`src/rtl/fifo_ser_pkg.sv`:
```
// Shared types and helpers for the FIFO read-side serializer.
package fifo_ser_pkg;

  typedef enum logic {
    IDLE  = 1'b0,
    SHIFT = 1'b1
  } state_e;

  // Symbol counter width; a single-symbol word still needs a 1-bit counter.
  function automatic int cnt_width(input int ratio);
    return (ratio <= 1) ? 1 : $clog2(ratio);
  endfunction

endpackage

```
`src/rtl/fifo_rd_serializer.sv`:
```
// Pops words from a show-ahead FIFO and streams them out as OWIDTH-bit symbols,
// flagging the first and last symbol of every word.
module fifo_rd_serializer
  import fifo_ser_pkg::*;
#(
  parameter int DWIDTH    = 8,
  parameter int OWIDTH    = 2,
  parameter bit MSB_FIRST = 1'b1
) (
  input  logic              clk_i,
  input  logic              srst_i,
  input  logic [DWIDTH-1:0] fifo_q_i,
  input  logic              fifo_empty_i,
  output logic              fifo_rd_req_o,
  output logic [OWIDTH-1:0] data_o,
  output logic              valid_o,
  input  logic              ready_i,
  output logic              sop_o,
  output logic              eop_o,
  output logic              busy_o
);

  localparam int RATIO = DWIDTH / OWIDTH;
  localparam int CNT_W = cnt_width(RATIO);
  localparam int NSYM  = 2 ** CNT_W;
  localparam logic [CNT_W-1:0] LAST_CNT = CNT_W'(RATIO - 1);

  generate
    if (DWIDTH % OWIDTH != 0) begin : g_bad_ratio
      $error("fifo_rd_serializer: DWIDTH must be a multiple of OWIDTH");
    end
  endgenerate

  state_e                       state, state_nxt;
  logic [CNT_W-1:0]             cnt;
  logic [DWIDTH-1:0]            hold;
  logic [NSYM-1:0][OWIDTH-1:0]  syms;
  logic                         accept, last, load;

  assign accept        = (state == SHIFT) && ready_i;
  assign last          = accept && (cnt == LAST_CNT);
  // Refill on the last accept so consecutive words run without a bubble.
  assign load          = !srst_i && !fifo_empty_i && ((state == IDLE) || last);
  assign fifo_rd_req_o = load;

  always_ff @(posedge clk_i) begin
    if (srst_i) state <= IDLE;
    else        state <= state_nxt;
  end

  always_comb begin
    state_nxt = state;
    case (state)
      IDLE:    if (load) state_nxt = SHIFT;
      SHIFT:   if (last) state_nxt = load ? SHIFT : IDLE;
      default: state_nxt = IDLE;
    endcase
  end

  always_comb begin
    valid_o = (state == SHIFT);
    sop_o   = (state == SHIFT) && (cnt == '0);
    eop_o   = (state == SHIFT) && (cnt == LAST_CNT);
    busy_o  = (state == SHIFT) || load;
    data_o  = syms[cnt];
  end

  always_ff @(posedge clk_i) begin
    if (srst_i) begin
      hold <= '0;
      cnt  <= '0;
    end else if (load) begin
      hold <= fifo_q_i;
      cnt  <= '0;
    end else if (last) begin
      cnt  <= '0;
    end else if (accept) begin
      cnt  <= cnt + CNT_W'(1);
    end
  end

  // Symbol table indexed by cnt; entries past RATIO pad the power-of-two range.
  generate
    for (genvar i = 0; i < NSYM; i++) begin : g_sym
      if (i >= RATIO) begin : g_pad
        assign syms[i] = '0;
      end else if (MSB_FIRST) begin : g_msb
        assign syms[i] = hold[DWIDTH-1-i*OWIDTH -: OWIDTH];
      end else begin : g_lsb
        assign syms[i] = hold[i*OWIDTH +: OWIDTH];
      end
    end
  endgenerate

endmodule

```
`config.mk`:
```
export PLATFORM = ihp-sg13g2
export DESIGN_NAME = fifo_rd_serializer
export DESIGN_NICKNAME = d
export VERILOG_FILES = /design/src/rtl/fifo_ser_pkg.sv /design/src/rtl/fifo_rd_serializer.sv
export SDC_FILE = /design/constraint.sdc
export NUM_CORES = 1
export LEC_CHECK = 0
export BUFFER_PORTS_ARGS = -buffer_cell sg13g2_buf_2
export CAP_MARGIN = 20
export CORE_AREA = 20 20 83 86
export DETAILED_ROUTE_END_ITERATION = 6
export DIE_AREA = 0 0 103 106
export GPL_ROUTABILITY_DRIVEN = 1
export PLACE_DENSITY_LB_ADDON = 0.2
export SLEW_MARGIN = 20
export SYNTH_ARGS = -nofsm -noshare
export SYNTH_HDL_FRONTEND = slang
export SYNTH_SLANG_ARGS = --single-unit
export TNS_END_PERCENT = 20
```
`constraint.sdc`:
```
create_clock -name clk_i -period 2.2 [get_ports clk_i]
set_clock_uncertainty 0.2 [all_clocks]
set_input_delay 0.22 -clock clk_i [delete_from_list [all_inputs] [get_ports clk_i]]
set_output_delay 0.22 -clock clk_i [all_outputs]
set_load 0.05 [all_outputs]
```
==> results_dict.tcl, run 1 <==
set metrics [dict create \
    outcome "finished clean" \
    cts_max_path_buffers 2 \
    cts.reportedPaths.clkPinSlew_ns 0.06 \
    setup_viol 0 \
    drt_iter0_markers 14 \
    ys_ff_latch 11 \
    core-area_mm2 0.00377 \
    synth_top_area_cell "dfrbpq_1" \
    crit_type "in -> out" \
    end_kind "output pin" \
    final_nets 108 \
    antenna_found_initial 0 \
    cp-start-kind "input port" \
    drc 0 \
    yosys-top-cells-area "dfrbpq_1 (51%), o21ai_1 (7.7%), nand2_1 (7.5%)" \
    grt_pass1_vias 517 \
    grt_max_degree 9 \
    min-delay-path-class "in -> reg" \
    synth_cells 62 \
    ir_drop_mv 1.53 \
    cts_setup_buffers 0 \
    synth.top_cell.area_share_pct 50.8 \
    die_area_mm2 0.0109 \
    cts_made_buffers 3 \
    grt_first_pass_wirelength_mm 3.08 \
    power_density_mw_per_mm2 313 \
    root_buffer "buf_2" \
    timing.final.hold_violations 0 \
    finalInstanceArea_mm2 0.00130 \
    insertion_delay_ns 0.16 \
    clock.fmax_ghz 0.681 \
    gp_congestion 0.481 \
    p_leak_nw 157 \
    drv_slew 0 \
    wl_metal2_um 988 \
    worst_slew_pin_slew_ns 0.199 \
    cts_resized 0 \
    die_h_um 106 \
    cts_tree "built" \
    cp_max_fo 5 \
    area_growth_pct 22.6 \
    cap_violations 0 \
    die_w_um 103 \
    syn_avg_cell_area_um2 17.1 \
    drive_above_1_share_pct 24.2 \
    taps 0 \
    rsz0062_at_grt "false" \
    grtUsageTotal_pct 2.72 \
    viasPerCell 4.93 \
    placed_cell_area_mm2 0.00124 \
    diodes 0 \
    start_util_pct 28.1 \
    routed-wl-metal3_um 923 \
    wl_metal4_um 19 \
    worstPathRequired_ns 1.78 \
    layout_common_cells "buf_2 (21), nand2_1 (11), dfrbpq_1 (11), tiehi (11), inv_1 (10)" \
    rows 16 \
    dp.final_hpwl_mm 1.52 \
    syn_area_mm2 0.00106 \
    yosys_warnings 1 \
    ys_seq_area_share_pct 50.8 \
    routed_wl_mm 1.93 \
    num_vias 468 \
    final_common_cell "buf_2" \
    finalSetupTns_ns 0 \
    io_pins 19 \
    h-tree-depth 1 \
    fillCellCount 264 \
    cts_hold_buffers 1 \
    overflow 0 \
    synth.distinct_cells 19 \
    drt-pass1-iter-count 2 \
    drv_fanout 0 \
    cts.sinks 11 \
    maxSlewHeadroom_pct 92.1 \
    period_needed_ns 1.47 \
    period_share_pct 66.7 \
    io_buffer_count 18 \
    post_drt_wl_per_cell_um 20.3 \
    ant_nets 0 \
    cp.arrival_ns 1.05 \
]
-- final timing paths --
path,to,from,cells past startpoint,slack [ns]
hold reg to reg,hold[7],hold[7],2,0.11
setup reg to reg,hold[0],cnt[0],5,0.94
setup / recovery,fifo_rd_req_o,srst_i,5,0.73
hold / removal,hold[5],fifo_q_i[5],3,0.01
-- final cells by class --
class | count | area [um2] | share of cell area, %
inverter | 9 | 49.0 | 3.77
multi-input combinational | 39 | 397 | 30.5
clock inverter | 1 | 5.44 | 0.418
tie | 11 | 79.8 | 6.14
sequential | 11 | 539 | 41.4
clock buffer | 3 | 27.2 | 2.09
timing repair buffer | 21 | 203 | 15.6
-- cell usage after synthesis --
cell type	number
dfrbpq_1	11
and2_1	1
mux4_1	2
nand2b_1	1
tiehi	1
buf_16	1
nand3_1	1
and3_1	1
a21oi_2	1
o21ai_1	9
nand2_1	11
a22oi_1	1
nor3_1	2
or2_1	1
or2_2	1
nor2_1	4
buf_8	1
inv_1	9
a21oi_1	3
-- state kept, by name (all words and copies together), names as in the netlist --
register	flops
valid_o	1
hold	8
cnt	2
-- report_power, final --
group | total, mW | internal, mW | switching [mW]
logic | 0.0513 | 0.0212 | 0.0300
clock network | 0.0688 | 0.0286 | 0.0400
registers | 0.287 | 0.281 | 0.00584
total | 0.407 | 0.331 | 0.0759
-- layer usage --
metal | vias up | GRT usage, % | part of all wire, %
Metal4 | 0 | 0 | 0.98
Metal5 | - | 0 | 0
Metal1 | 266 | - | -
Metal2 | 200 | 6.02 | 51
Metal3 | 2 | 4.97 | 48
-- cell families (layout without fill, tap and decap cells) --
| family | Yosys count | in the layout | share of synthesized area (%) |
|---|---|---|---|
| other | 1 | 11 | 0.684 |
| DFF | 11 | 11 | 50.8 |
| and+or+nand+nor | 23 | 23 | 17.6 |
| AOI/OAI and AO/OA | 14 | 14 | 12.6 |
| buffers and inverters | 11 | 34 | 11.1 |
| muxes | 2 | 2 | 7.18 |
-- through the flow --
stage	hold WS (ns)	util [%]	setup slack (ns)	power (mW)	instances
floorplan	0.0727	-	0.766	0.329	72
global placement	0.0909	32.7	0.982	0.342	89
detailed placement	0.0911	32.7	0.954	0.342	89
CTS	0.000399	34.0	0.719	0.411	94
global route	0.00278	34.5	0.693	0.424	95
finish	0.0101	34.5	0.732	0.407	95
-- critical path: stages --
cell	delay, ns
dlygate4sd3_1	0.36
buf_2	0.10
or2_1	0.13
a21oi_2	0.07
buf_2	0.17
Note: power is estimated with default switching activity, not from simulation.
==> run 2, diff against run 1 <==
==> constraint.sdc (replaced) <==
create_clock -name clk_i -period 1.5 [get_ports clk_i]
set_clock_uncertainty 0.2 [all_clocks]
set_input_delay 0.15 -clock clk_i [delete_from_list [all_inputs] [get_ports clk_i]]
set_output_delay 0.15 -clock clk_i [all_outputs]
set_load 0.05 [all_outputs]
==> results_dict.tcl, run 2 (synthesized netlist as in run 1, its figures left out) <==
set metrics [dict create \
    outcome "finished clean" \
    cts_resized 0 \
    hold_path_depth 4 \
    min-delay-path-class "in -> reg" \
    start_util_pct 28.1 \
    layout_setup_ws_ns 0.0999 \
    power.share.sequential_pct 67.5 \
    io_buffer_count 18 \
    layout_common_cells "buf_2 (21), nand2_1 (11), dfrbpq_1 (11), tiehi (11), dlygate4sd3_1 (11)" \
    diodes 0 \
    drt-pass1-iter-count 2 \
    reg2reg_depth 4 \
    switchingPower_mw 0.122 \
    drt_iter0_markers 11 \
    dp.final_hpwl_mm 1.53 \
    cts_max_path_buffers 2 \
    ant_nets 0 \
    max_flop_register "hold" \
    drv_slew 0 \
    cts_tree "built" \
    grtUsageTotal_pct 2.86 \
    power_density_mw_per_mm2 419 \
    drc 0 \
    die_w_um 103 \
    die_area_mm2 0.0109 \
    rsz0062_at_grt "false" \
    wl_metal2_mm 1.15 \
    cts_made_buffers 3 \
    worst_slew_pin_slew_ns 0.188 \
    ir_drop_mv 2.31 \
    clock.fmax_ghz 0.714 \
    antenna_found_initial 0 \
    grt_pass1_vias 520 \
    min_to "cnt[0]" \
    gp_congestion 0.490 \
    preCtsSetupSlack_ns 0.235 \
    largest_reg_flops 8 \
    num_vias 499 \
    insertion_delay_ns 0.17 \
    rr_endpoint "valid_o" \
    r2r_slack_ns 0.18 \
    drv_fanout 0 \
    netSwitchingFraction_pct 19.6 \
    combinationalPowerShare_pct 14.9 \
    wl_metal4_um 0 \
    die_h_um 106 \
    root_buffer "buf_2" \
    overflow 0 \
    hp-start "ready_i" \
    grt_first_pass_wirelength_mm 3.23 \
    timing.final.hold_violations 0 \
    placed_cells 89 \
    period_share_pct 93.3 \
    period_needed_ns 1.40 \
    grt_max_degree 9 \
    rows 16 \
    taps 0 \
    cts.reportedPaths.clkPinSlew_ns 0.07 \
    top_layer "Metal3" \
    fillCellCount 257 \
    final_nets 122 \
    intPower_mw 0.500 \
    final_common_cell "buf_2" \
    post_drt_wl_per_cell_um 19.3 \
    area_growth_pct 39.8 \
    drive_above_1_share_pct 21.1 \
    maxSlewHeadroom_pct 92.5 \
    cap_violations 0 \
    startpoint "srst_i" \
    setup_viol 0 \
    power_frac_clock_pct 17.5 \
    crit_type "in -> out" \
    cp-start-kind "input port" \
    io_pins 19 \
    worstPathRequired_ns 1.15 \
    h-tree-depth 1 \
    core-area_mm2 0.00377 \
    end_kind "output pin" \
    routed-wl-metal3_um 953 \
    cp_max_fo 7 \
    routed_wl_mm 2.10 \
    viasPerCell 4.58 \
    final_cells 109 \
    rr_startpoint "cnt[0]" \
    cp.arrival_ns 1.05 \
    p_leak_nw 148 \
    finalSetupTns_ns 0 \
    cts.sinks 11 \
]
==> run 2: area by class of cell <==
class	count	area, um2	share of cell area, %
Inverter	9	49.0	3.30
Timing Repair Buffer	35	386	26.0
Clock buffer	3	27.2	1.83
Sequential cell	11	539	36.3
Multi-Input combinational cell	39	397	26.8
Tie cell	11	79.8	5.38
Clock inverter	1	5.44	0.367
==> run 2: stage by stage <==
stage               util [%]  power (mW)  hold slack (ns)  cell area, um2
floorplan                  -       0.482          0.00272            1130
global placement        32.7       0.501           0.0893            1240
detailed placement      32.7       0.501           0.0907            1240
CTS                     38.4       0.624           0.0358            1450
global route            39.3       0.647           0.0647            1480
finish                  39.3       0.622           0.0492            1480
==> run 2: worst max-delay path by stage <==
| stage | endpoint | slack (ns) | cells past startpoint |
|---|---|---|---|
| 2_1_floorplan | sop_o | 0.14 | 2 |
| 5_1_grt | fifo_rd_req_o | 0.02 | 3 |
| 3_3_place_gp | hold[2] | 0.28 | 5 |
| 3_5_place_dp | hold[4] | 0.24 | 5 |
| 4_1_cts | fifo_rd_req_o | 0.04 | 3 |
| 6_report | fifo_rd_req_o | 0.1 | 5 |
==> run 2: timing repair <==
action | 4_1_cts | 5_1_grt
hold buffers | 11 | 0
hold endpoints to repair | 11 | 0
setup buffers | 0 | 5
setup endpoints to repair | 0 | 1
==> run 2: worst max-delay path, cell delays in order <==
cell and delay (ns):
dlygate4sd3_1 0.36, buf_2 0.10, or2_1 0.13, a21oi_2 0.13, buf_2 0.19
==> run 2: routing by layer <==
layer	global-route usage (%)	vias up
Metal1	-	295
Metal2	6.80	204
Metal3	4.90	0
Metal4	0	0
Metal5	0	-
==> run 2: power by group through the flow <==
stage,clock [mW],sequential (mW),combinational (mW)
after global routing,0.125,0.421,0.101
after CTS,0.113,0.420,0.0908
after detailed placement,0,0.428,0.0729
after global placement,0,0.429,0.0728
after floorplan,0,0.428,0.0542
final,0.109,0.420,0.0928
==> run 3, diff against run 2 <==
--- a/config.mk
+++ b/config.mk
@@ -6,12 +6,12 @@
 export NUM_CORES = 1
 export LEC_CHECK = 0
 export BUFFER_PORTS_ARGS = -buffer_cell sg13g2_buf_2
-export CAP_MARGIN = 20
 export CORE_AREA = 20 20 83 86
 export DETAILED_ROUTE_END_ITERATION = 6
 export DIE_AREA = 0 0 103 106
 export GPL_ROUTABILITY_DRIVEN = 1
 export PLACE_DENSITY_LB_ADDON = 0.2
+export SKIP_CTS_REPAIR_TIMING = 1
 export SLEW_MARGIN = 20
 export SYNTH_ARGS = -nofsm -noshare
 export SYNTH_HDL_FRONTEND = slang
==> constraint.sdc (replaced) <==
create_clock -name clk_i -period 1.5 [get_ports clk_i]
set_clock_uncertainty 0.2 [all_clocks]
set_input_delay 0.375 -clock clk_i [delete_from_list [all_inputs] [get_ports clk_i]]
set_output_delay 0.375 -clock clk_i [all_outputs]
set_load 0.05 [all_outputs]
==> results_dict.tcl, run 3 (synthesized netlist as in run 1, its figures left out) <==
set metrics [dict create \
    outcome "finished clean" \
    drc 0 \
    taps 0 \
    crit_type "reg -> out" \
    grt_max_degree 9 \
    overflow 0 \
    power.share.sequential_pct 70.1 \
    period_share_pct 93.4 \
    finalSetupTns_ns 0 \
    cts.sinks 11 \
    rr_startpoint "cnt[0]" \
    p_leak_nw 155 \
    worst_slew_pin_slew_ns 0.165 \
    end_kind "output pin" \
    min-delay-path-class "reg -> reg" \
    core-area_mm2 0.00377 \
    intPower_mw 0.485 \
    start_util_pct 28.1 \
    die_w_um 103 \
    use_metal2_pct 6.90 \
    power_density_mw_per_mm2 460 \
    rows 16 \
    drt_iter0_markers 22 \
    cp_max_fo 8 \
    power_frac_clock_pct 17.4 \
    startpoint "cnt[0]" \
    busiest_layer "Metal2" \
    hp-start "hold[5]" \
    drive_above_1_share_pct 27.4 \
    setup_viol 0 \
    drt-pass1-iter-count 4 \
    drv_slew 0 \
    use_metal4_pct 0 \
    h-tree-depth 1 \
    r2r_slack_ns 0.32 \
    cts_max_path_buffers 2 \
    combinationalPowerShare_pct 12.5 \
    holdWs_ns 0.105 \
    grt_first_pass_wirelength_mm 3.25 \
    cts_tree "built" \
    cp-start-kind "flop" \
    maxSlewHeadroom_pct 93.4 \
    worstPathRequired_ns 0.92 \
    root_buffer "buf_2" \
    insertion_delay_ns 0.17 \
    final_nets 108 \
    min_to "hold[5]" \
    timing.final.hold_violations 0 \
    routed_wl_mm 1.98 \
    io_pins 19 \
    drv_fanout 0 \
    use_metal3_pct 4.81 \
    cap_violations 0 \
    final_cells 95 \
    ir_drop_mv 2.81 \
    largest_reg_flops 8 \
    grt_pass1_vias 497 \
    viasPerCell 4.89 \
    ant_nets 0 \
    cts.reportedPaths.clkPinSlew_ns 0.07 \
    rr_endpoint "hold[7]" \
    placed_cells 91 \
    die_area_mm2 0.0109 \
    layout_common_cells "buf_2 (20), nand2_1 (11), tiehi (11)" \
    num_vias 465 \
    cp.arrival_ns 0.83 \
    final_common_cell "buf_2" \
    rsz0062_at_grt "false" \
    diodes 0 \
    netSwitchingFraction_pct 19.3 \
    total_power_mw 0.602 \
    reg2reg_depth 5 \
    die_h_um 106 \
    hold_path_depth 2 \
    io_buffer_count 18 \
    post_drt_wl_per_cell_um 20.9 \
    max_flop_register "hold" \
    clock.fmax_ghz 0.714 \
    grtUsageTotal_pct 2.85 \
    gp_congestion 0.490 \
    antenna_found_initial 0 \
    period_needed_ns 1.40 \
    cts_made_buffers 3 \
    area_growth_pct 23.2 \
    switchingPower_mw 0.116 \
    dp.final_hpwl_mm 1.60 \
]
-- run 3: routing by layer --
layer | wire (um) | up-vias
Metal1 | - | 268
Metal5 | 0 | -
Metal3 | 1020 | 2
Metal2 | 964 | 195
Metal4 | 2 | 0
-- run 3: metrics by stage --
stage / util, % / setup slack, ns / area, um2
6_report: 34.7 / 0.0990 / 1310
5_1_grt: 34.7 / 0.0110 / 1310
4_1_cts: 34.2 / -0.0383 / 1290
3_5_place_dp: 33.3 / 0.0768 / 1260
3_3_place_gp: 33.3 / 0.0774 / 1260
2_1_floorplan: - / 0.114 / 1140
-- run 3: cell type report --
class / count / area, um2
fill: 267 / 2470
sequential: 11 / 541
multi-input combinational: 39 / 405
timing repair buffer: 21 / 200
tie: 11 / 79.8
inverter: 9 / 50.8
clock buffer: 3 / 27.2
clock inverter: 1 / 5.44
-- run 3: critical path, cell delays in order, from the launching register on --
cell	delay, ns
dfrbpq_2	0.27
mux4_1	0.25
buf_2	0.14
-- run 3: power by group through the flow --
stage                     Sequential (mW)  Combinational, mW  Clock (mW)
after global placement              0.429             0.0730           0
after detailed placement            0.429             0.0737           0
final                               0.422             0.0749       0.105
after CTS                           0.421             0.0740       0.110
after floorplan                     0.428             0.0548           0
after global routing                0.422             0.0833       0.120
-- run 3: worst max path at each step --
stage | to | slack (ns)
4_1_cts | fifo_rd_req_o | -0.04
3_5_place_dp | fifo_rd_req_o | 0.08
3_3_place_gp | fifo_rd_req_o | 0.08
5_1_grt | fifo_rd_req_o | 0.01
2_1_floorplan | sop_o | 0.11
6_report | data_o[0] | 0.1
